--- src/rtl/sw_pkg.sv ---
// -----------------------------------------------------------------------------
// sw_pkg
// Shared constants for the slide-switch conditioning path.
//   SW_WIDTH        : number of board slide switches
//   DB_CNT_MAX_HW   : stable cycles before accepting a level (10 ms at 100 MHz)
//   DB_CNT_MAX_SIM  : short debounce count for simulation
//   SYNC_STAGES_DEF : default synchroniser depth
//   db_cnt_w()      : width of a counter that must hold 0..cnt_max
// No ports (package).
// -----------------------------------------------------------------------------
package sw_pkg;

   localparam int SW_WIDTH        = 16;
   localparam int DB_CNT_MAX_HW   = 1000000;
   localparam int DB_CNT_MAX_SIM  = 4;
   localparam int SYNC_STAGES_DEF = 2;

   function automatic int db_cnt_w(input int cnt_max);
      return $clog2(cnt_max + 1);
   endfunction

endpackage

--- src/rtl/sw_debounce_bit.sv ---
// -----------------------------------------------------------------------------
// sw_debounce_bit
// One switch channel: synchroniser chain -> stability counter -> level register
// with registered one-cycle rise/fall strobes.
// Optional feature macro: SW_DEBOUNCE_TOGGLE_EN adds tgl_o, a level that flips
// on every accepted rising edge.
// Ports:
//   clk    : system clock
//   rst_n  : asynchronous active-low reset, clears every flop
//   sw_i   : raw switch level, asynchronous to clk
//   db_o   : debounced level
//   rise_o : one-cycle pulse when db_o goes 0->1
//   fall_o : one-cycle pulse when db_o goes 1->0
//   tgl_o  : (SW_DEBOUNCE_TOGGLE_EN only) toggle latch driven by rise
// -----------------------------------------------------------------------------
module sw_debounce_bit
   import sw_pkg::*;
#(
   parameter int SYNC_STAGES = SYNC_STAGES_DEF,
   parameter int CNT_MAX     = DB_CNT_MAX_HW
) (
   input  logic clk,
   input  logic rst_n,
   input  logic sw_i,
   output logic db_o,
   output logic rise_o,
   output logic fall_o
`ifdef SW_DEBOUNCE_TOGGLE_EN
  ,output logic tgl_o
`endif
);

   localparam int            CW       = db_cnt_w(CNT_MAX);
   localparam logic [CW-1:0] CNT_LAST = CW'(CNT_MAX - 1);

   logic [SYNC_STAGES-1:0] sync_q;
   logic [CW-1:0]          cnt_q, cnt_d;
   logic                   db_q, db_d;
   logic                   rise_q, rise_d;
   logic                   fall_q, fall_d;
   logic                   s;

   assign s = sync_q[SYNC_STAGES-1];

   // Any cycle where the synchronised input agrees with the accepted level
   // restarts the count, so a bounce anywhere in the window costs a full wait.
   always_comb begin
      cnt_d  = '0;
      db_d   = db_q;
      rise_d = 1'b0;
      fall_d = 1'b0;
      if (s != db_q) begin
         if (cnt_q == CNT_LAST) begin
            db_d   = s;
            rise_d = s;
            fall_d = ~s;
         end else begin
            cnt_d = cnt_q + 1'b1;
         end
      end
   end

   always_ff @(posedge clk or negedge rst_n) begin
      if (!rst_n) begin
         sync_q <= '0;
         cnt_q  <= '0;
         db_q   <= 1'b0;
         rise_q <= 1'b0;
         fall_q <= 1'b0;
      end else begin
         sync_q <= {sync_q[SYNC_STAGES-2:0], sw_i};
         cnt_q  <= cnt_d;
         db_q   <= db_d;
         rise_q <= rise_d;
         fall_q <= fall_d;
      end
   end

   assign db_o   = db_q;
   assign rise_o = rise_q;
   assign fall_o = fall_q;

`ifdef SW_DEBOUNCE_TOGGLE_EN
   logic tgl_q;

   // Flips on the same edge that raises rise_q, so the latch and the strobe
   // change together.
   always_ff @(posedge clk or negedge rst_n) begin
      if (!rst_n) begin
         tgl_q <= 1'b0;
      end else begin
         tgl_q <= tgl_q ^ rise_d;
      end
   end

   assign tgl_o = tgl_q;
`endif

endmodule

--- src/rtl/sw_debounce.sv ---
// -----------------------------------------------------------------------------
// sw_debounce
// Conditions the board slide switches: each of WIDTH inputs is synchronised
// and debounced independently; outputs are a clean level bus plus per-bit
// rise/fall strobes.
// Optional feature macro: SW_DEBOUNCE_TOGGLE_EN adds sw_tgl, a per-bit latch
// that flips on every press.
// Ports:
//   clk     : system clock (100 MHz on board)
//   rst_n   : asynchronous active-low reset
//   sw      : raw switch levels, asynchronous to clk
//   sw_db   : debounced, registered levels
//   sw_rise : one-cycle pulse per bit on 0->1 of sw_db
//   sw_fall : one-cycle pulse per bit on 1->0 of sw_db
//   sw_tgl  : (SW_DEBOUNCE_TOGGLE_EN only) per-bit press toggle, resets to 0
// -----------------------------------------------------------------------------
module sw_debounce
   import sw_pkg::*;
#(
   parameter int WIDTH       = SW_WIDTH,
   parameter int SYNC_STAGES = SYNC_STAGES_DEF,
   parameter int CNT_MAX     = DB_CNT_MAX_HW
) (
   input  logic             clk,
   input  logic             rst_n,
   input  logic [WIDTH-1:0] sw,
   output logic [WIDTH-1:0] sw_db,
   output logic [WIDTH-1:0] sw_rise,
   output logic [WIDTH-1:0] sw_fall
`ifdef SW_DEBOUNCE_TOGGLE_EN
  ,output logic [WIDTH-1:0] sw_tgl
`endif
);

   for (genvar i = 0; i < WIDTH; i++) begin : g_ch
      sw_debounce_bit #(
         .SYNC_STAGES (SYNC_STAGES),
         .CNT_MAX     (CNT_MAX)
      ) u_bit (
         .clk    (clk),
         .rst_n  (rst_n),
         .sw_i   (sw[i]),
         .db_o   (sw_db[i]),
         .rise_o (sw_rise[i]),
         .fall_o (sw_fall[i])
`ifdef SW_DEBOUNCE_TOGGLE_EN
        ,.tgl_o  (sw_tgl[i])
`endif
      );
   end

endmodule

--- config.mk ---
export PLATFORM = asap7
export DESIGN_NAME = sw_debounce
export DESIGN_NICKNAME = d
export VERILOG_FILES = /design/src/rtl/sw_pkg.sv /design/src/rtl/sw_debounce_bit.sv /design/src/rtl/sw_debounce.sv
export SDC_FILE = /design/constraint.sdc
export NUM_CORES = 1
export LEC_CHECK = 0
export ABC_AREA = 1
export BUFFER_PORTS_ARGS = -buffer_cell BUFx2_ASAP7_75t_R
export CAP_MARGIN = 20
export CORE_MARGIN = 1
export CORE_UTILIZATION = 42
export CORNER = BC
export DETAILED_ROUTE_END_ITERATION = 10
export RECOVER_POWER = 25
export REMOVE_ABC_BUFFERS = 1
export SKIP_CTS_REPAIR_TIMING = 1
export SYNTH_ARGS = -nofsm -noshare
export SYNTH_HDL_FRONTEND = slang
export SYNTH_HIERARCHICAL = 1
export SYNTH_MINIMUM_KEEP_SIZE = 0
export SYNTH_SLANG_ARGS = --single-unit
--- constraint.sdc ---
# times in ps, capacitances in fF
create_clock -name clk -period 315 [get_ports clk]
set_input_delay 31.5 -clock clk [delete_from_list [all_inputs] [get_ports clk]]
set_output_delay 31.5 -clock clk [all_outputs]
set_load 0.5 [all_outputs]
--- asap7_excerpts/config.mk ---
# Some lines of asap7/config.mk
# A value set with ?= is a default, which the design's own settings replace.
export DONT_USE_CELLS          = *x1p*_ASAP7* *xp*_ASAP7*
export DONT_USE_CELLS          += SDF* ICG*
export MIN_ROUTING_LAYER       ?= M2
export MIN_CLK_ROUTING_LAYER   ?= M4
export MAX_ROUTING_LAYER       ?= M7
--- asap7_excerpts/tech.lef ---
# Some lines of asap7/lef/asap7_tech_1x_201209.lef
LAYER M2
  TYPE ROUTING ;
  DIRECTION HORIZONTAL ;
  WIDTH 0.018 ;
  PITCH 0.045 0.036 ;
END M2
LAYER M3
  TYPE ROUTING ;
  DIRECTION VERTICAL ;
  PITCH 0.036 ;
  WIDTH 0.018 ;
END M3
LAYER M4
  TYPE ROUTING ;
  DIRECTION HORIZONTAL ;
  PITCH 0.048 ;
  WIDTH 0.024 ;
END M4
LAYER M5
  TYPE ROUTING ;
  DIRECTION VERTICAL ;
  PITCH 0.048 ;
  WIDTH 0.024 ;
END M5
LAYER M6
  TYPE ROUTING ;
  DIRECTION HORIZONTAL ;
  PITCH 0.064 ;
  WIDTH 0.032 ;
END M6
LAYER M7
  TYPE ROUTING ;
  DIRECTION VERTICAL ;
  PITCH 0.064 ;
  WIDTH 0.032 ;
  TYPE ROUTING ;
  DIRECTION VERTICAL ;
END M7
# Some lines of asap7/lef/asap7sc7p5t_28_R_1x_220121a.lef
SITE asap7sc7p5t
  CLASS CORE ;
  SIZE 0.054 BY 0.270 ;
END asap7sc7p5t
--- asap7_excerpts/setRC.tcl ---
# Some lines of asap7/setRC.tcl
# Resistance in kohm and capacitance in fF, per um of wire. Final timing uses extracted values instead.
set_layer_rc -layer M2 -resistance 4.62311E-02 -capacitance 1.84542E-01
set_layer_rc -layer M3 -resistance 3.63251E-02 -capacitance 1.53955E-01
set_layer_rc -layer M4 -resistance 2.03083E-02 -capacitance 1.89434E-01
set_layer_rc -layer M5 -resistance 1.93005E-02 -capacitance 1.71593E-01
set_layer_rc -layer M6 -resistance 1.18619E-02 -capacitance 1.76146E-01
set_layer_rc -layer M7 -resistance 1.25311E-02 -capacitance 1.47030E-01
set_wire_rc -signal -resistance 3.23151E-02 -capacitance 1.73323E-01
set_wire_rc -clock -resistance 5.13971E-02 -capacitance 1.44549E-01
--- asap7_excerpts/cells.lib ---
/* Excerpt of the cell library that the flow read, with its values unchanged. Cells: for some kinds
   of gate, the type with the most total area after synthesis of run 1. It also covers part of the
   worst setup path after layout of run 1. Delay tables are given for some arcs of that path, cut to
   the rows and columns near its slews and loads. Where several tables fit an arc's edges, the
   slowest sets its delay; tables that set no delay on this path are left out. All files have the
   units and conditions of the first. Other cells, attributes and tables are omitted. */
/* asap7/lib/NLDM/asap7sc7p5t_AO_RVT_FF_nldm_211120.lib.gz */
library (asap7sc7p5t_AO_RVT_FF_nldm_211120) {
  delay_model : table_lookup;
  capacitive_load_unit (1,ff);
  leakage_power_unit : "1pW";
  time_unit : "1ps";
  voltage_unit : "1V";
  input_threshold_pct_fall : 50;
  input_threshold_pct_rise : 50;
  nom_temperature : 0;
  nom_voltage : 0.77;
  output_threshold_pct_fall : 50;
  output_threshold_pct_rise : 50;
  slew_lower_threshold_pct_fall : 10;
  slew_lower_threshold_pct_rise : 10;
  slew_upper_threshold_pct_fall : 90;
  slew_upper_threshold_pct_rise : 90;
  operating_conditions (PVT_0P77V_0C) {
    process : 1;
    temperature : 0;
    voltage : 0.77;
  }
  lu_table_template (delay_template_7x7_x1) {
    variable_1 : input_net_transition;
    variable_2 : total_output_net_capacitance;
  }
  cell (AOI21x1_ASAP7_75t_R) {
    area : 0.11664;
    pin (Y) {
      direction : output;
      function : "(!A1 * !B) + (!A2 * !B)";
      max_capacitance : 23.04;
      timing () {
        related_pin : "B";
        timing_sense : negative_unate;
        timing_type : combinational;
        when : "(A1 * !A2)";
        cell_rise (delay_template_7x7_x1) {
          index_1 ("20, 40, 80");
          index_2 ("0.36, 0.72, 1.44");
          values ( \
            "10.1169, 11.4443, 13.8547", \
            "12.9424, 14.6526, 17.8209", \
            "16.785, 19.029, 23.0274" \
          );
        }
      }
    }
    pin (A1) {
      direction : input;
      capacitance : 1.23979;
      rise_capacitance : 1.22328;
      fall_capacitance : 1.23979;
    }
    pin (A2) {
      direction : input;
      capacitance : 1.08977;
      rise_capacitance : 1.08884;
      fall_capacitance : 1.08977;
    }
    pin (B) {
      direction : input;
      capacitance : 1.24162;
      rise_capacitance : 1.24162;
      fall_capacitance : 1.23913;
    }
  }
}
/* asap7/lib/NLDM/asap7sc7p5t_INVBUF_RVT_FF_nldm_220122.lib.gz */
library (asap7sc7p5t_INVBUF_RVT_FF_nldm_211120) {
  cell (INVx1_ASAP7_75t_R) {
    area : 0.04374;
    leakage_power () {
      value : 32.6162;
    }
    pin (Y) {
      direction : output;
      function : "!A";
      max_capacitance : 46.08;
    }
    pin (A) {
      direction : input;
      capacitance : 0.683716;
      rise_capacitance : 0.683678;
      fall_capacitance : 0.683716;
    }
  }
}
/* asap7/lib/NLDM/asap7sc7p5t_OA_RVT_FF_nldm_211120.lib.gz */
library (asap7sc7p5t_OA_RVT_FF_nldm_211120) {
  lu_table_template (delay_template_7x7_x1) {
    variable_1 : input_net_transition;
    variable_2 : total_output_net_capacitance;
  }
  cell (OAI21x1_ASAP7_75t_R) {
    area : 0.11664;
    pin (Y) {
      direction : output;
      function : "(!A1 * !A2) + (!B)";
      max_capacitance : 46.08;
      timing () {
        related_pin : "A1";
        timing_sense : negative_unate;
        timing_type : combinational;
        cell_fall (delay_template_7x7_x1) {
          index_1 ("20, 40, 80");
          index_2 ("11.52, 23.04");
          values ( \
            "30.5535, 53.5439", \
            "34.5899, 57.5673", \
            "41.3182, 65.6091" \
          );
        }
      }
    }
    pin (A1) {
      direction : input;
      capacitance : 1.23921;
      rise_capacitance : 1.23921;
      fall_capacitance : 1.22492;
    }
    pin (A2) {
      direction : input;
      capacitance : 1.07892;
      rise_capacitance : 1.07761;
      fall_capacitance : 1.07892;
    }
    pin (B) {
      direction : input;
      capacitance : 1.37889;
      rise_capacitance : 1.37827;
      fall_capacitance : 1.37889;
    }
  }
}
/* asap7/lib/NLDM/asap7sc7p5t_SIMPLE_RVT_FF_nldm_211120.lib.gz */
library (asap7sc7p5t_SIMPLE_RVT_FF_nldm_250407) {
  lu_table_template (delay_template_7x7) {
    variable_1 : input_net_transition;
    variable_2 : total_output_net_capacitance;
  }
  cell (NAND2x1_ASAP7_75t_R) {
    area : 0.08748;
    cell_leakage_power : 73.0228;
    leakage_power () {
      value : 73.0228;
    }
    pin (Y) {
      direction : output;
      function : "(!A) + (!B)";
      max_capacitance : 46.08;
    }
    pin (A) {
      direction : input;
      capacitance : 1.07898;
      rise_capacitance : 1.07898;
      fall_capacitance : 1.04531;
    }
    pin (B) {
      direction : input;
      capacitance : 1.08055;
      rise_capacitance : 1.07894;
      fall_capacitance : 1.08055;
    }
  }
  cell (NAND2x2_ASAP7_75t_R) {
    area : 0.1458;
    pin (Y) {
      direction : output;
      function : "(!A) + (!B)";
      max_capacitance : 92.16;
      timing () {
        related_pin : "A";
        timing_sense : negative_unate;
        timing_type : combinational;
        cell_rise (delay_template_7x7) {
          index_1 ("10, 20, 40");
          index_2 ("5.76, 11.52, 23.04");
          values ( \
            "15.3199, 23.0438, 38.3531", \
            "18.7669, 26.515, 41.8539", \
            "24.8643, 33.517, 48.88" \
          );
        }
      }
      timing () {
        related_pin : "B";
        timing_sense : negative_unate;
        timing_type : combinational;
        cell_rise (delay_template_7x7) {
          index_1 ("10, 20");
          index_2 ("1.44, 2.88, 5.76, 11.52");
          values ( \
            "7.92297, 10.0419, 14.0515, 21.8378", \
            "10.1703, 12.9648, 17.418, 25.23" \
          );
        }
      }
    }
    pin (A) {
      direction : input;
      capacitance : 2.09909;
      rise_capacitance : 2.09909;
      fall_capacitance : 2.03619;
    }
    pin (B) {
      direction : input;
      capacitance : 2.22176;
      rise_capacitance : 2.21795;
      fall_capacitance : 2.22176;
    }
  }
  cell (NOR2x1_ASAP7_75t_R) {
    area : 0.08748;
    cell_leakage_power : 45.8729;
    leakage_power () {
      value : 45.8729;
    }
    pin (Y) {
      direction : output;
      function : "(!A * !B)";
      max_capacitance : 46.08;
    }
    pin (A) {
      direction : input;
      capacitance : 1.08944;
      rise_capacitance : 1.05275;
      fall_capacitance : 1.08944;
    }
    pin (B) {
      direction : input;
      capacitance : 1.10419;
      rise_capacitance : 1.10419;
      fall_capacitance : 1.10223;
    }
  }
  cell (NOR2x2_ASAP7_75t_R) {
    area : 0.1458;
    pin (Y) {
      direction : output;
      function : "(!A * !B)";
      max_capacitance : 92.16;
      timing () {
        related_pin : "B";
        timing_sense : negative_unate;
        timing_type : combinational;
        cell_fall (delay_template_7x7) {
          index_1 ("20, 40, 80, 160");
          index_2 ("2.88, 5.76, 11.52");
          values ( \
            "11.553, 15.7468, 22.679", \
            "14.6501, 20.1329, 28.7236", \
            "18.793, 26.023, 37.358", \
            "24.3319, 33.7411, 48.7668" \
          );
        }
      }
    }
    pin (A) {
      direction : input;
      capacitance : 2.10831;
      rise_capacitance : 2.03878;
      fall_capacitance : 2.10831;
    }
    pin (B) {
      direction : input;
      capacitance : 2.22658;
      rise_capacitance : 2.22658;
      fall_capacitance : 2.22236;
    }
  }
}
/* asap7/lib/NLDM/asap7sc7p5t_SEQ_RVT_FF_nldm_220123.lib */
library (asap7sc7p5t_SEQ_RVT_FF_nldm_220123) {
  lu_table_template (delay_template_7x7) {
    variable_1 : input_net_transition;
    variable_2 : total_output_net_capacitance;
  }
  cell (DFFASRHQNx1_ASAP7_75t_R) {
    area : 0.37908;
    leakage_power () {
      value : 190.671;
    }
    pin (QN) {
      direction : output;
      function : "IQN";
      max_capacitance : 46.08;
      timing () {
        related_pin : "CLK";
        timing_sense : non_unate;
        timing_type : rising_edge;
        cell_rise (delay_template_7x7) {
          index_1 ("10, 20");
          index_2 ("1.44, 2.88, 5.76, 11.52");
          values ( \
            "42.001, 47.8334, 57.5094, 74.0094", \
            "44.7092, 50.5411, 60.2201, 76.7139" \
          );
        }
      }
    }
    pin (CLK) {
      direction : input;
      capacitance : 0.503152;
      rise_capacitance : 0.503152;
      fall_capacitance : 0.502958;
    }
    pin (D) {
      direction : input;
      capacitance : 0.623429;
      rise_capacitance : 0.623429;
      fall_capacitance : 0.620511;
    }
    pin (RESETN) {
      direction : input;
      capacitance : 0.802909;
      rise_capacitance : 0.802909;
      fall_capacitance : 0.800303;
    }
    pin (SETN) {
      direction : input;
      capacitance : 1.16446;
      rise_capacitance : 1.16211;
      fall_capacitance : 1.16446;
    }
    ff (IQN,IQNN) {
      clear : "!SETN";
      clocked_on : "CLK";
      next_state : "!D";
      preset : "!RESETN";
    }
  }
}
Use of the excerpt's cells after synthesis of run 1
Instances and area: DFFASRHQNx1 (count 400, area 151.632 sq um); NOR2x1 (count 457, area 39.978 sq um); NAND2x1 (count 376, area 32.892 sq um); INVx1 (count 473, area 20.689 sq um); OAI21x1 (count 144, area 16.796 sq um); AOI21x1 (count 128, area 14.930 sq um); NAND2x2 (count 51, area 7.436 sq um); NOR2x2 (count 35, area 5.103 sq um); other types (19) (count 733, area 84.651 sq um); all cells (count 2797, area 374.108 sq um).

Worst setup path after layout of run 1, arc by arc
Extracted parasitics: loads include the wires, and delays are computed at the effective capacitance, not at the whole load.

Kind: reg-to-reg. Launch clock arrival: 74.3 ps.

Arcs: DFFASRHQNx1 (arc CLK to QN, edge in and out rise to rise, wire delay to the input 0.0 ps, slew at the input 13.4 ps, load capacitance 4.30 fF, arc delay 53.3 ps, arrival at the output 127.6 ps); NOR2x2 (arc B to Y, edge in and out rise to fall, wire delay to the input 0.5 ps, slew at the input 36.9 ps, load capacitance 4.12 fF, arc delay 16.2 ps, arrival at the output 144.3 ps); NAND2x2 (arc A to Y, edge in and out fall to rise, wire delay to the input 0.5 ps, slew at the input 20.1 ps, load capacitance 12.23 fF, arc delay 26.1 ps, arrival at the output 170.9 ps); NOR2x2 (arc B to Y, edge in and out rise to fall, wire delay to the input 2.9 ps, slew at the input 45.9 ps, load capacitance 3.00 fF, arc delay 15.4 ps, arrival at the output 189.2 ps); NAND2x2 (arc B to Y, edge in and out fall to rise, wire delay to the input 0.2 ps, slew at the input 18.1 ps, load capacitance 5.38 fF, arc delay 15.8 ps, arrival at the output 205.2 ps); OAI21x1 (arc A1 to Y, edge in and out rise to fall, wire delay to the input 0.9 ps, slew at the input 26.9 ps, load capacitance 11.91 fF, arc delay 32.1 ps, arrival at the output 238.2 ps); AOI21x1 (arc B to Y, edge in and out fall to rise, wire delay to the input 0.8 ps, slew at the input 62.1 ps, load capacitance 0.71 fF, arc delay 17.0 ps, arrival at the output 256.0 ps).

Arrival: 256.1 ps. Required time: 370.4 ps. Setup slack: 114.4 ps.

==> impl_metrics.toml, run 1 <==
[run_status]
run_status = "finished clean"

[timing]
timing_worst_slew_pin_value_ps = 203
maxSlewHeadroom_pct = 36.6
setup_ws_ps = 114
hold-worst-slack_ps = 5.54
slew_violations = 0
clock-skew-final_ps = 7.31
setup_viol_count_final = 0
final_hold_viol_count = 0
max_freq_ghz = 4.98
finalCriticalPeriod_ps = 201
rsz0062_at_grt = "no"
totalNegativeSetupSlack_ps = 0
fin_crit_sh_pct = 63.7

[place]
dpl.cell_count = 3486
place.gp.congestion = 0.542
buffer_ports.inserted = 65
place.detailed.hpwl_um = 4620
dpl_worst_slack_ps = 121

[drt]
drt_iter0_drc = 457
residual_drc = 0
antenna_violating_nets_post_route = 0
routed-via-count = 23200
number_of_detailed_route_iterations_in_the_first_pass = 4
drt_wl_total_um = 6230
routed_via_density = 6.43
avgRoutedWirePerCell_um = 1.73

[cells_and_area]
area.sequential_sq_um = 152
n_antenna_cell = 0
fillerInstances = 4570
layoutNonFillerInstCount = 3611
design.final.nets = 3336
drive_above_1_share_pct = 13.5
area.growth.synth_to_final_pct = 11.4
multi_input_comb_area_sq_um = 195

[clocking]
tritoncts = "done"
tritoncts.num_buffers = 24
worstSkewPairLatency_ps = 75
cts.sink_count = 400
cts-root-buf = "BUFx8_ASAP7_75t_R"
clock_path_buffers = 3
clkTransAtPathRegs_ps = 13
ctsHtreeMaxLevel = 1

[die]
die_height_um = 31.8
fp.coreArea_sq_um = 885
initial_utilization_pct = 42.3
core_rows = 110
die-width_um = 31.8
die_area_sq_um = 1010
ioPinCount = 66

[yosys]
synth_sequential_area_ratio_pct = 40.5
synth_seq_cells = 400
synth.avg_cell_area_sq_um = 0.134
synth.yosys.warnings = 48
synth.distinct_cells = 27
syn_inst = 2797
syn-cell-area_sq_um = 374

[worst_hold_path]
worstHoldPathType = "in2reg"

[grt]
first_global_vias = 22100
track_usage_pct = 7.39
globalRoute.totalOverflow = 0
grt_max_degree = 77
grt_first_pass_wirelength_um = 10400

[worst_setup_path]
critPathKind = "reg2reg"
maximum_net_fanout_on_the_critical_path = 9
regToRegSetupSlack_ps = 114
crit_path_top_delay_cell = "DFFASRHQNx1_ASAP7_75t_R"
critical_path.startpoint_type = "flop"
critPathBufInv = 0
worstSetupEndpointType = "flop"
worstPathCellList = "NOR2x2, NAND2x2, NOR2x2, NAND2x2, OAI21x1, AOI21x1"
cpLargestDelayFamily = "simple AND/OR/NAND/NOR gates"
slowest_delay_ps = 53
arrival_worst_endpoint_ps = 256
cp.required_ps = 370

[power_and_ir_drop]
cellPowerDensity_nw_per_um2 = 7020
worst_ir_drop_vdd_v = 0.00507
cellLeakagePower_nw = 188

[job]
max_cap_viol_count = 0
==> flip-flops by register name (all words and copies together), names as in the netlist <==
name and flops:
g_ch.u_bit/db_o 16, g_ch.u_bit/fall_o 16, g_ch.u_bit/cnt_q 320, g_ch.u_bit/sync_q 32, g_ch.u_bit/rise_o 16
==> per-stage QoR <==
stage / total power, W / area, sq um / utilization (%)
2_1_floorplan: 0.00133 / 387 / -
4_1_cts: 0.00294 / 411 / 46.4
3_3_place_gp: 0.00139 / 401 / 45.3
3_5_place_dp: 0.00139 / 401 / 45.3
6_report: 0.00293 / 417 / 47.1
5_1_grt: 0.00303 / 417 / 47.1
==> worst register-to-register path, stage by stage, from the launching register on <==
cell	delay, ps
DFFASRHQNx1_ASAP7_75t_R	53
NOR2x2_ASAP7_75t_R	17
NAND2x2_ASAP7_75t_R	27
NOR2x2_ASAP7_75t_R	18
NAND2x2_ASAP7_75t_R	16
OAI21x1_ASAP7_75t_R	33
AOI21x1_ASAP7_75t_R	18
==> cell families (layout without fill, tap and decap cells) <==
logic type | Yosys count | count (layout) | share of synthesized area (%)
DFF | 400 | 400 | 40.5
xor gates and xnor gates | 16 | 16 | 0.686
other | 16 | 400 | 0.187
and+or+nand+nor | 1428 | 1428 | 40.3
buffers and inverters | 553 | 707 | 7.05
AOI/OAI and AO/OA | 384 | 384 | 11.3
==> routing by layer <==
| layer | GRT usage (%) | vias up | wire [um] |
|---|---|---|---|
| M2 | 18.0 | 13200 | 2610 |
| M6 | 0 | 0 | 0 |
| M3 | 15.8 | 630 | 3210 |
| M1 | - | 9306 | - |
| M7 | 0 | - | 0 |
| M4 | 1.21 | 77 | 311 |
| M5 | 0.817 | 0 | 97 |
==> final cells by class <==
type | instances | share of cell area (%)
clock buffer | 33 | 2.19
timing repair buffer | 157 | 2.80
inverter | 507 | 5.45
multi-input combinational | 1828 | 46.9
clock inverter | 10 | 0.182
tap | 276 | 1.93
sequential | 400 | 36.4
tie | 400 | 4.20
==> cell usage after synthesis (all sizes together) <==
cell       number  area [sq um]
AND2           19          1.72
AND3          159          14.0
AO21           64          5.60
AOI21         128          14.9
BUF            46          3.65
DFFASRHQN     400           152
INV           507          22.7
NAND2         427          40.3
NAND3         174          27.9
NOR2          492          45.1
NOR3           95          15.2
OA21           48          4.90
OAI21         144          16.8
OR2            47          5.02
OR3            15          1.31
TIEHI          16         0.700
XOR2           16          2.57
==> power breakdown <==
part / switching, W / internal (W) / total [W]
Clock: 0.000709 / 0.000831 / 0.00154
Sequential: 0.0000268 / 0.00113 / 0.00115
Combinational: 0.000171 / 0.0000622 / 0.000234
Total: 0.000907 / 0.00202 / 0.00293
==> placed cells by master, fill, tap and decap left out <==
cell	netlist	final
AND2x2_ASAP7_75t_R	18	18
BUFx8_ASAP7_75t_R	0	6
BUFx2_ASAP7_75t_R	30	154
NOR3x1_ASAP7_75t_R	95	95
BUFx3_ASAP7_75t_R	15	1
AND3x1_ASAP7_75t_R	158	158
TIEHIx1_ASAP7_75t_R	16	400
NAND2x1_ASAP7_75t_R	376	376
AND3x4_ASAP7_75t_R	1	1
DFFASRHQNx1_ASAP7_75t_R	400	400
BUFx12_ASAP7_75t_R	0	4
NOR2x1_ASAP7_75t_R	457	457
OAI21x1_ASAP7_75t_R	144	144
NOR2x2_ASAP7_75t_R	35	35
NAND2x2_ASAP7_75t_R	51	51
XOR2x2_ASAP7_75t_R	16	16
AND2x4_ASAP7_75t_R	1	1
BUFx16f_ASAP7_75t_R	0	22
BUFx6f_ASAP7_75t_R	1	3
INVx3_ASAP7_75t_R	1	9
INVx4_ASAP7_75t_R	1	3
OR2x4_ASAP7_75t_R	31	31
AOI21x1_ASAP7_75t_R	128	128
AO21x1_ASAP7_75t_R	64	64
OR3x1_ASAP7_75t_R	15	15
NAND3x1_ASAP7_75t_R	174	174
OR2x2_ASAP7_75t_R	16	16
OA21x2_ASAP7_75t_R	48	48
INVx1_ASAP7_75t_R	473	473
INVx2_ASAP7_75t_R	32	32
==> final timing paths <==
path                                                     from                                 end  cells after the start
min reg2reg                g_ch[12].u_bit/sync_q[0]$_DFF_PN0_  g_ch[12].u_bit/sync_q[1]$_DFF_PN0_                      1
min in group asynchronous                               rst_n   g_ch[10].u_bit/cnt_q[9]$_DFF_PN0_                      4
min                                                     sw[2]   g_ch[2].u_bit/sync_q[0]$_DFF_PN0_                      5
max in group asynchronous                               rst_n   g_ch[9].u_bit/sync_q[0]$_DFF_PN0_                      5
max                          g_ch[3].u_bit/cnt_q[0]$_DFF_PN0_   g_ch[3].u_bit/cnt_q[14]$_DFF_PN0_                      6
max reg2reg                  g_ch[3].u_bit/cnt_q[0]$_DFF_PN0_   g_ch[3].u_bit/cnt_q[14]$_DFF_PN0_                      6
(Power assumes the default switching activity.)
==> run 2, diff against run 1 <==
==> constraint.sdc (replaced) <==
# times in ps, capacitances in fF
create_clock -name clk -period 170 [get_ports clk]
set_input_delay 17 -clock clk [delete_from_list [all_inputs] [get_ports clk]]
set_output_delay 17 -clock clk [all_outputs]
set_load 0.5 [all_outputs]
==> run 2 against run 1 <==
  * The run now ends with setup timing unresolved
  * Clock power up 86%
  * Utilization rose by 6.8 points
  * Final area grew 14%
  * Sequential power increased by 85%
  * Flip-flop and latch count unchanged
  * Critical path type unchanged
  * Largest cell class unchanged
  * Highest routed layer unchanged
==> impl_metrics.toml, run 2 (synthesized netlist as in run 1, its figures left out) <==
[cells_and_area]
design.final.nets = 3971
area.growth.synth_to_final_pct = 27.4
largest_register_ff_count = 320
drive_above_1_share_pct = 28.1
layout.cells.most_common_list = "BUFx3_ASAP7_75t_R (584), INVx1_ASAP7_75t_R (465), NOR2x1_ASAP7_75t_R (450)"
layout.cells.most_common = "BUFx3_ASAP7_75t_R"
n_antenna_cell = 0
top_regs = "g_ch.u_bit/cnt_q x320, g_ch.u_bit/sync_q x32"
regMostFlops = "g_ch.u_bit/cnt_q"

[power_and_ir_drop]
total_power_w = 0.00556
power.internal_w = 0.00383
cellLeakagePower_nw = 276
total_switching_power_w = 0.00173
share_comb_of_total_power_pct = 9.9
pwr-share-seq_pct = 38.3
swShare_pct = 31.1
cellPowerDensity_nw_per_um2 = 11700
worst_ir_drop_vdd_v = 0.0102
clock_network_fraction_of_design_power_pct = 51.7

[drt]
m3RoutedLength_um = 3660
routedLengthm2_um = 2790
drt_iter0_drc = 344
avgRoutedWirePerCell_um = 1.63
routed-via-count = 26100
number_of_detailed_route_iterations_in_the_first_pass = 4
dr_wl_m4_um = 394
antenna_violating_nets_post_route = 0
routed_via_density = 6.15
residual_drc = 0
drt_wl_total_um = 6940
highest-signal-layer = "M5"

[job]
max_cap_viol_count = 0

[timing]
rsz0062_at_grt = "yes"
fin_crit_sh_pct = 102
max_freq_ghz = 5.79
setup_ws_ps = -2.74
slew_violations = 0
setup_viol_count_final = 12
maxSlewHeadroom_pct = 59.2
final_hold_viol_count = 0
clock-skew-final_ps = 9.48
totalNegativeSetupSlack_ps = -13.5
timing_worst_slew_pin_value_ps = 131
finalCriticalPeriod_ps = 173

[grt]
grt_first_pass_wirelength_um = 11300
track_usage_pct = 8.06
grt_max_degree = 49
first_global_vias = 24100
globalRoute.totalOverflow = 0

[die]
initial_utilization_pct = 42.3
fp.coreArea_sq_um = 885
die-width_um = 31.8
die_height_um = 31.8
ioPinCount = 66
die_area_sq_um = 1010
core_rows = 110

[clocking]
ctsHtreeMaxLevel = 1
cts-root-buf = "BUFx8_ASAP7_75t_R"
worstSkewPairLatency_ps = 75
clkTransAtPathRegs_ps = 14
clock_path_buffers = 3
cts.sink_count = 400
tritoncts.num_buffers = 24
tritoncts = "done"

[worst_setup_path]
arrival_worst_endpoint_ps = 231
critPathKind = "reg2reg"
worstSetupEndpointType = "flop"
critical_path.startpoint_type = "flop"
maximum_net_fanout_on_the_critical_path = 3
cp.required_ps = 228

[run_status]
run_status = "finished, violations left"
failed_checks = "setup timing"

[worst_hold_path]
worstHoldPathType = "in2reg"

[place]
place.detailed.hpwl_um = 5160
buffer_ports.inserted = 65
place.gp.congestion = 0.553
[run 2: area by class of cell]
class	count	area (sq um)
Tie cell	400	17.5
Fill cell	4622	409
Inverter	507	22.8
Tap cell	276	8.05
Sequential cell	400	152
Multi-Input combinational cell	1828	197
Clock inverter	10	1.09
Clock buffer	34	9.08
Timing Repair Buffer	792	69.5
[run 2: routing by layer]
| metal | GRT usage [%] | vias up |
|---|---|---|
| M1 | - | 10600 |
| M4 | 1.06 | 83 |
| M5 | 0.980 | 0 |
| M2 | 19.4 | 14700 |
| M3 | 17.6 | 766 |
| M7 | 0 | - |
| M6 | 0 | 0 |
[run 2: final timing paths]
check / from / endpoint / slack, ps / cells after the start
setup / recovery: g_ch[13].u_bit/cnt_q[3]$_DFF_PN0_ / g_ch[13].u_bit/cnt_q[17]$_DFF_PN0_ / -3 / 8
hold / removal: sw[15] / g_ch[15].u_bit/sync_q[0]$_DFF_PN0_ / 11 / 7
setup reg to reg: g_ch[13].u_bit/cnt_q[3]$_DFF_PN0_ / g_ch[13].u_bit/cnt_q[17]$_DFF_PN0_ / -3 / 8
hold reg to reg: g_ch[9].u_bit/sync_q[0]$_DFF_PN0_ / g_ch[9].u_bit/sync_q[1]$_DFF_PN0_ / 26 / 1
max in group asynchronous: rst_n / g_ch[5].u_bit/cnt_q[17]$_DFF_PN0_ / 42 / 6
min in group asynchronous: rst_n / g_ch[7].u_bit/cnt_q[6]$_DFF_PN0_ / 33 / 5
[run 2: power groups by stage]
stage | Combinational [W] | Sequential, W | Clock [W]
after floorplan | 0.000276 | 0.00219 | 0
final | 0.000552 | 0.00213 | 0.00287
after global placement | 0.000465 | 0.00218 | 0
after detailed placement | 0.000468 | 0.00218 | 0
after CTS | 0.000470 | 0.00213 | 0.00293
after global routing | 0.000587 | 0.00213 | 0.00304
[run 2: critical path, cell delays in order, from the launching register on]
cell and delay [ps]:
DFFASRHQNx1_ASAP7_75t_R 48, BUFx6f_ASAP7_75t_R 16, NOR2x1_ASAP7_75t_R 7, NAND2x1_ASAP7_75t_R 14, NOR2x1_ASAP7_75t_R 16, NAND2x1_ASAP7_75t_R 20, BUFx3_ASAP7_75t_R 17, OAI21x1_ASAP7_75t_R 7
AOI21x1_ASAP7_75t_R 10
[run 2: stage by stage]
stage | instance area, sq um | worst slack (ps) | hold WS (ps) | std cells | util (%)
final | 477 | -2.74 | 11.1 | 4247 | 53.8
after global routing | 477 | -7.96 | 6.86 | 4247 | 53.8
after CTS | 449 | -11.5 | -67.8 | 3944 | 50.7
after detailed placement | 439 | -7.70 | 18.1 | 3900 | 49.5
after global placement | 439 | -4.72 | 18.1 | 3900 | 49.5
after floorplan | 387 | -5.86 | 0.0965 | 3135 | -
==> run 3, diff against run 2 <==
--- a/config.mk
+++ b/config.mk
@@ -8,6 +8,7 @@
 export ABC_AREA = 1
 export BUFFER_PORTS_ARGS = -buffer_cell BUFx2_ASAP7_75t_R
 export CAP_MARGIN = 20
+export CORE_ASPECT_RATIO = 0.5
 export CORE_MARGIN = 1
 export CORE_UTILIZATION = 42
 export CORNER = BC
==> run 3 against run 2 <==
  * The run still ends with setup timing unresolved
  * Worst hold slack worse by 8.1 ps
  * Final area down 0.59%
  * Non-clock buffer count up 9
  * First-iteration DRC count is 23% higher
  * Worst setup slack got worse by 0.31 ps
  * Register-to-register slack barely moved
  * Critical path type unchanged
  * Critical endpoint is now g_ch[11].u_bit/cnt_q[17]$_DFF_PN0_
  * Largest cell class unchanged
==> impl_metrics.toml, run 3 (synthesized netlist as in run 1, its figures left out) <==
[run_status]
run_status = "finished, violations left"
failed_checks = "setup timing"

[cells_and_area]
area.sequential_sq_um = 152
layout.cells.most_common_list = "BUFx3_ASAP7_75t_R (593), INVx1_ASAP7_75t_R (457), NOR2x1_ASAP7_75t_R (443)"
area.growth.synth_to_final_pct = 26.6
multi_input_comb_area_sq_um = 197
largest_register_ff_count = 320
layoutNonFillerInstCount = 4165
n_antenna_cell = 0
utilization_pct = 54.0
design.final.nets = 3977
fillerInstances = 4588
layout.cells.most_common = "BUFx3_ASAP7_75t_R"
top_regs = "g_ch.u_bit/cnt_q x320, g_ch.u_bit/sync_q x32"
drive_above_1_share_pct = 28.5
regMostFlops = "g_ch.u_bit/cnt_q"

[clocking]
tritoncts = "done"
tritoncts.num_buffers = 21
cts-root-buf = "BUFx8_ASAP7_75t_R"
cts.sink_count = 400
clkTransAtPathRegs_ps = 18
worstSkewPairLatency_ps = 72
clock_path_buffers = 3
ctsHtreeMaxLevel = 1

[worst_setup_path]
worstPathCellList = "BUFx3, NOR2x1, NAND2x1, NOR2x1, NAND2x1, BUFx3, OAI21x1, AOI21x1"
crit_path_top_delay_cell = "DFFASRHQNx1_ASAP7_75t_R"
rr_worst_depth = 8
critical_path.startpoint_type = "flop"
worstSetupEndpointType = "flop"
critPathBufInv = 2
cpLargestDelayFamily = "simple AND/OR/NAND/NOR gates"
rr_startpoint = "g_ch[11].u_bit/cnt_q[3]$_DFF_PN0_"
capture_instance_of_the_worst_register_to_register_path = "g_ch[11].u_bit/cnt_q[17]$_DFF_PN0_"
critPathKind = "reg2reg"
maximum_net_fanout_on_the_critical_path = 3
cp.required_ps = 226
regToRegSetupSlack_ps = -3
slowest_delay_ps = 46
arrival_worst_endpoint_ps = 229

[drt]
routed-via-count = 25900
avgRoutedWirePerCell_um = 1.61
drt_wl_total_um = 6690
routed_via_density = 6.21
antenna_violating_nets_post_route = 0
drt_iter0_drc = 424
residual_drc = 0
number_of_detailed_route_iterations_in_the_first_pass = 4

[grt]
grt_max_degree = 43
first_global_vias = 23300
grt_first_pass_wirelength_um = 10800
globalRoute.totalOverflow = 0
track_usage_pct = 7.64

[die]
die-width_um = 44.2
die_area_sq_um = 1020
ioPinCount = 66
fp.coreArea_sq_um = 877
die_height_um = 23.1
core_rows = 77
initial_utilization_pct = 42.7

[timing]
setup_viol_count_final = 7
slew_violations = 0
hold-worst-slack_ps = 3.01
maxSlewHeadroom_pct = 58.5
setup_ws_ps = -3.05
fin_crit_sh_pct = 102
finalCriticalPeriod_ps = 173
totalNegativeSetupSlack_ps = -9.24
max_freq_ghz = 5.78
timing_worst_slew_pin_value_ps = 133
rsz0062_at_grt = "yes"
final_hold_viol_count = 0
clock-skew-final_ps = 7.90

[power_and_ir_drop]
worst_ir_drop_vdd_v = 0.00786
cellPowerDensity_nw_per_um2 = 11000
cellLeakagePower_nw = 276

[worst_hold_path]
timing.hold.worst_path_depth = 6
holdCritStartpoint = "sw[1]"
whs_endpoint = "g_ch[1].u_bit/sync_q[0]$_DFF_PN0_"
worstHoldPathType = "in2reg"

[place]
place.gp.congestion = 0.563
dpl.cell_count = 3842
buffer_ports.inserted = 65
place.detailed.hpwl_um = 5020

[job]
max_cap_viol_count = 0
run 3: where the power goes:
group	switching (W)	leakage, nW	internal, W
clock network	0.00125	7.89	0.00129
logic	0.000350	227	0.000205
registers	0.0000413	40.7	0.00208
total	0.00164	276	0.00358
run 3: cell type report:
| class | count | share of cell area, % |
|---|---|---|
| multi-input combinational | 1828 | 41.7 |
| clock inverter | 5 | 0.0831 |
| tap | 193 | 1.19 |
| tie | 400 | 3.69 |
| sequential | 400 | 32.0 |
| inverter | 507 | 4.84 |
| clock buffer | 31 | 1.64 |
| timing repair buffer | 801 | 14.9 |
run 3: worst min-delay path: stages:
cell and delay (ps):
BUFx2_ASAP7_75t_R 11, BUFx2_ASAP7_75t_R 12, BUFx2_ASAP7_75t_R 12, BUFx2_ASAP7_75t_R 12, BUFx2_ASAP7_75t_R 12, BUFx2_ASAP7_75t_R 12
run 3: routing by layer:
| metal | global-route usage, % | up-vias | routed length, um |
|---|---|---|---|
| M1 | - | 10600 | - |
| M6 | 0 | 0 | 0 |
| M7 | 0 | - | 0 |
| M3 | 16.3 | 742 | 3450 |
| M2 | 18.8 | 14400 | 2790 |
| M4 | 1.15 | 104 | 339 |
| M5 | 0.801 | 0 | 101 |
run 3: how the worst max path moves through the flow:
stage / startpoint / endpoint / slack [ps] / cells after the start
after floorplan: g_ch[10].u_bit/cnt_q[0]$_DFF_PN0_ / g_ch[10].u_bit/cnt_q[14]$_DFF_PN0_ / -6 / 6
after global placement: g_ch[10].u_bit/cnt_q[3]$_DFF_PN0_ / g_ch[10].u_bit/cnt_q[17]$_DFF_PN0_ / -1 / 6
after detailed placement: g_ch[10].u_bit/cnt_q[3]$_DFF_PN0_ / g_ch[10].u_bit/cnt_q[14]$_DFF_PN0_ / -4 / 6
after CTS: g_ch[9].u_bit/cnt_q[1]$_DFF_PN0_ / g_ch[9].u_bit/cnt_q[14]$_DFF_PN0_ / -8 / 6
after global routing: g_ch[11].u_bit/cnt_q[3]$_DFF_PN0_ / g_ch[11].u_bit/cnt_q[17]$_DFF_PN0_ / -10 / 8
final: g_ch[11].u_bit/cnt_q[3]$_DFF_PN0_ / g_ch[11].u_bit/cnt_q[17]$_DFF_PN0_ / -3 / 8
run 3: metrics by stage:
step / area, sq um / worst slack (ps) / total power (W)
after detailed placement: 439 / -4.38 / 0.00266
after global routing: 474 / -9.88 / 0.00541
after CTS: 447 / -7.94 / 0.00520
final: 474 / -3.05 / 0.00522
after global placement: 439 / -1.43 / 0.00266
after floorplan: 387 / -5.86 / 0.00246
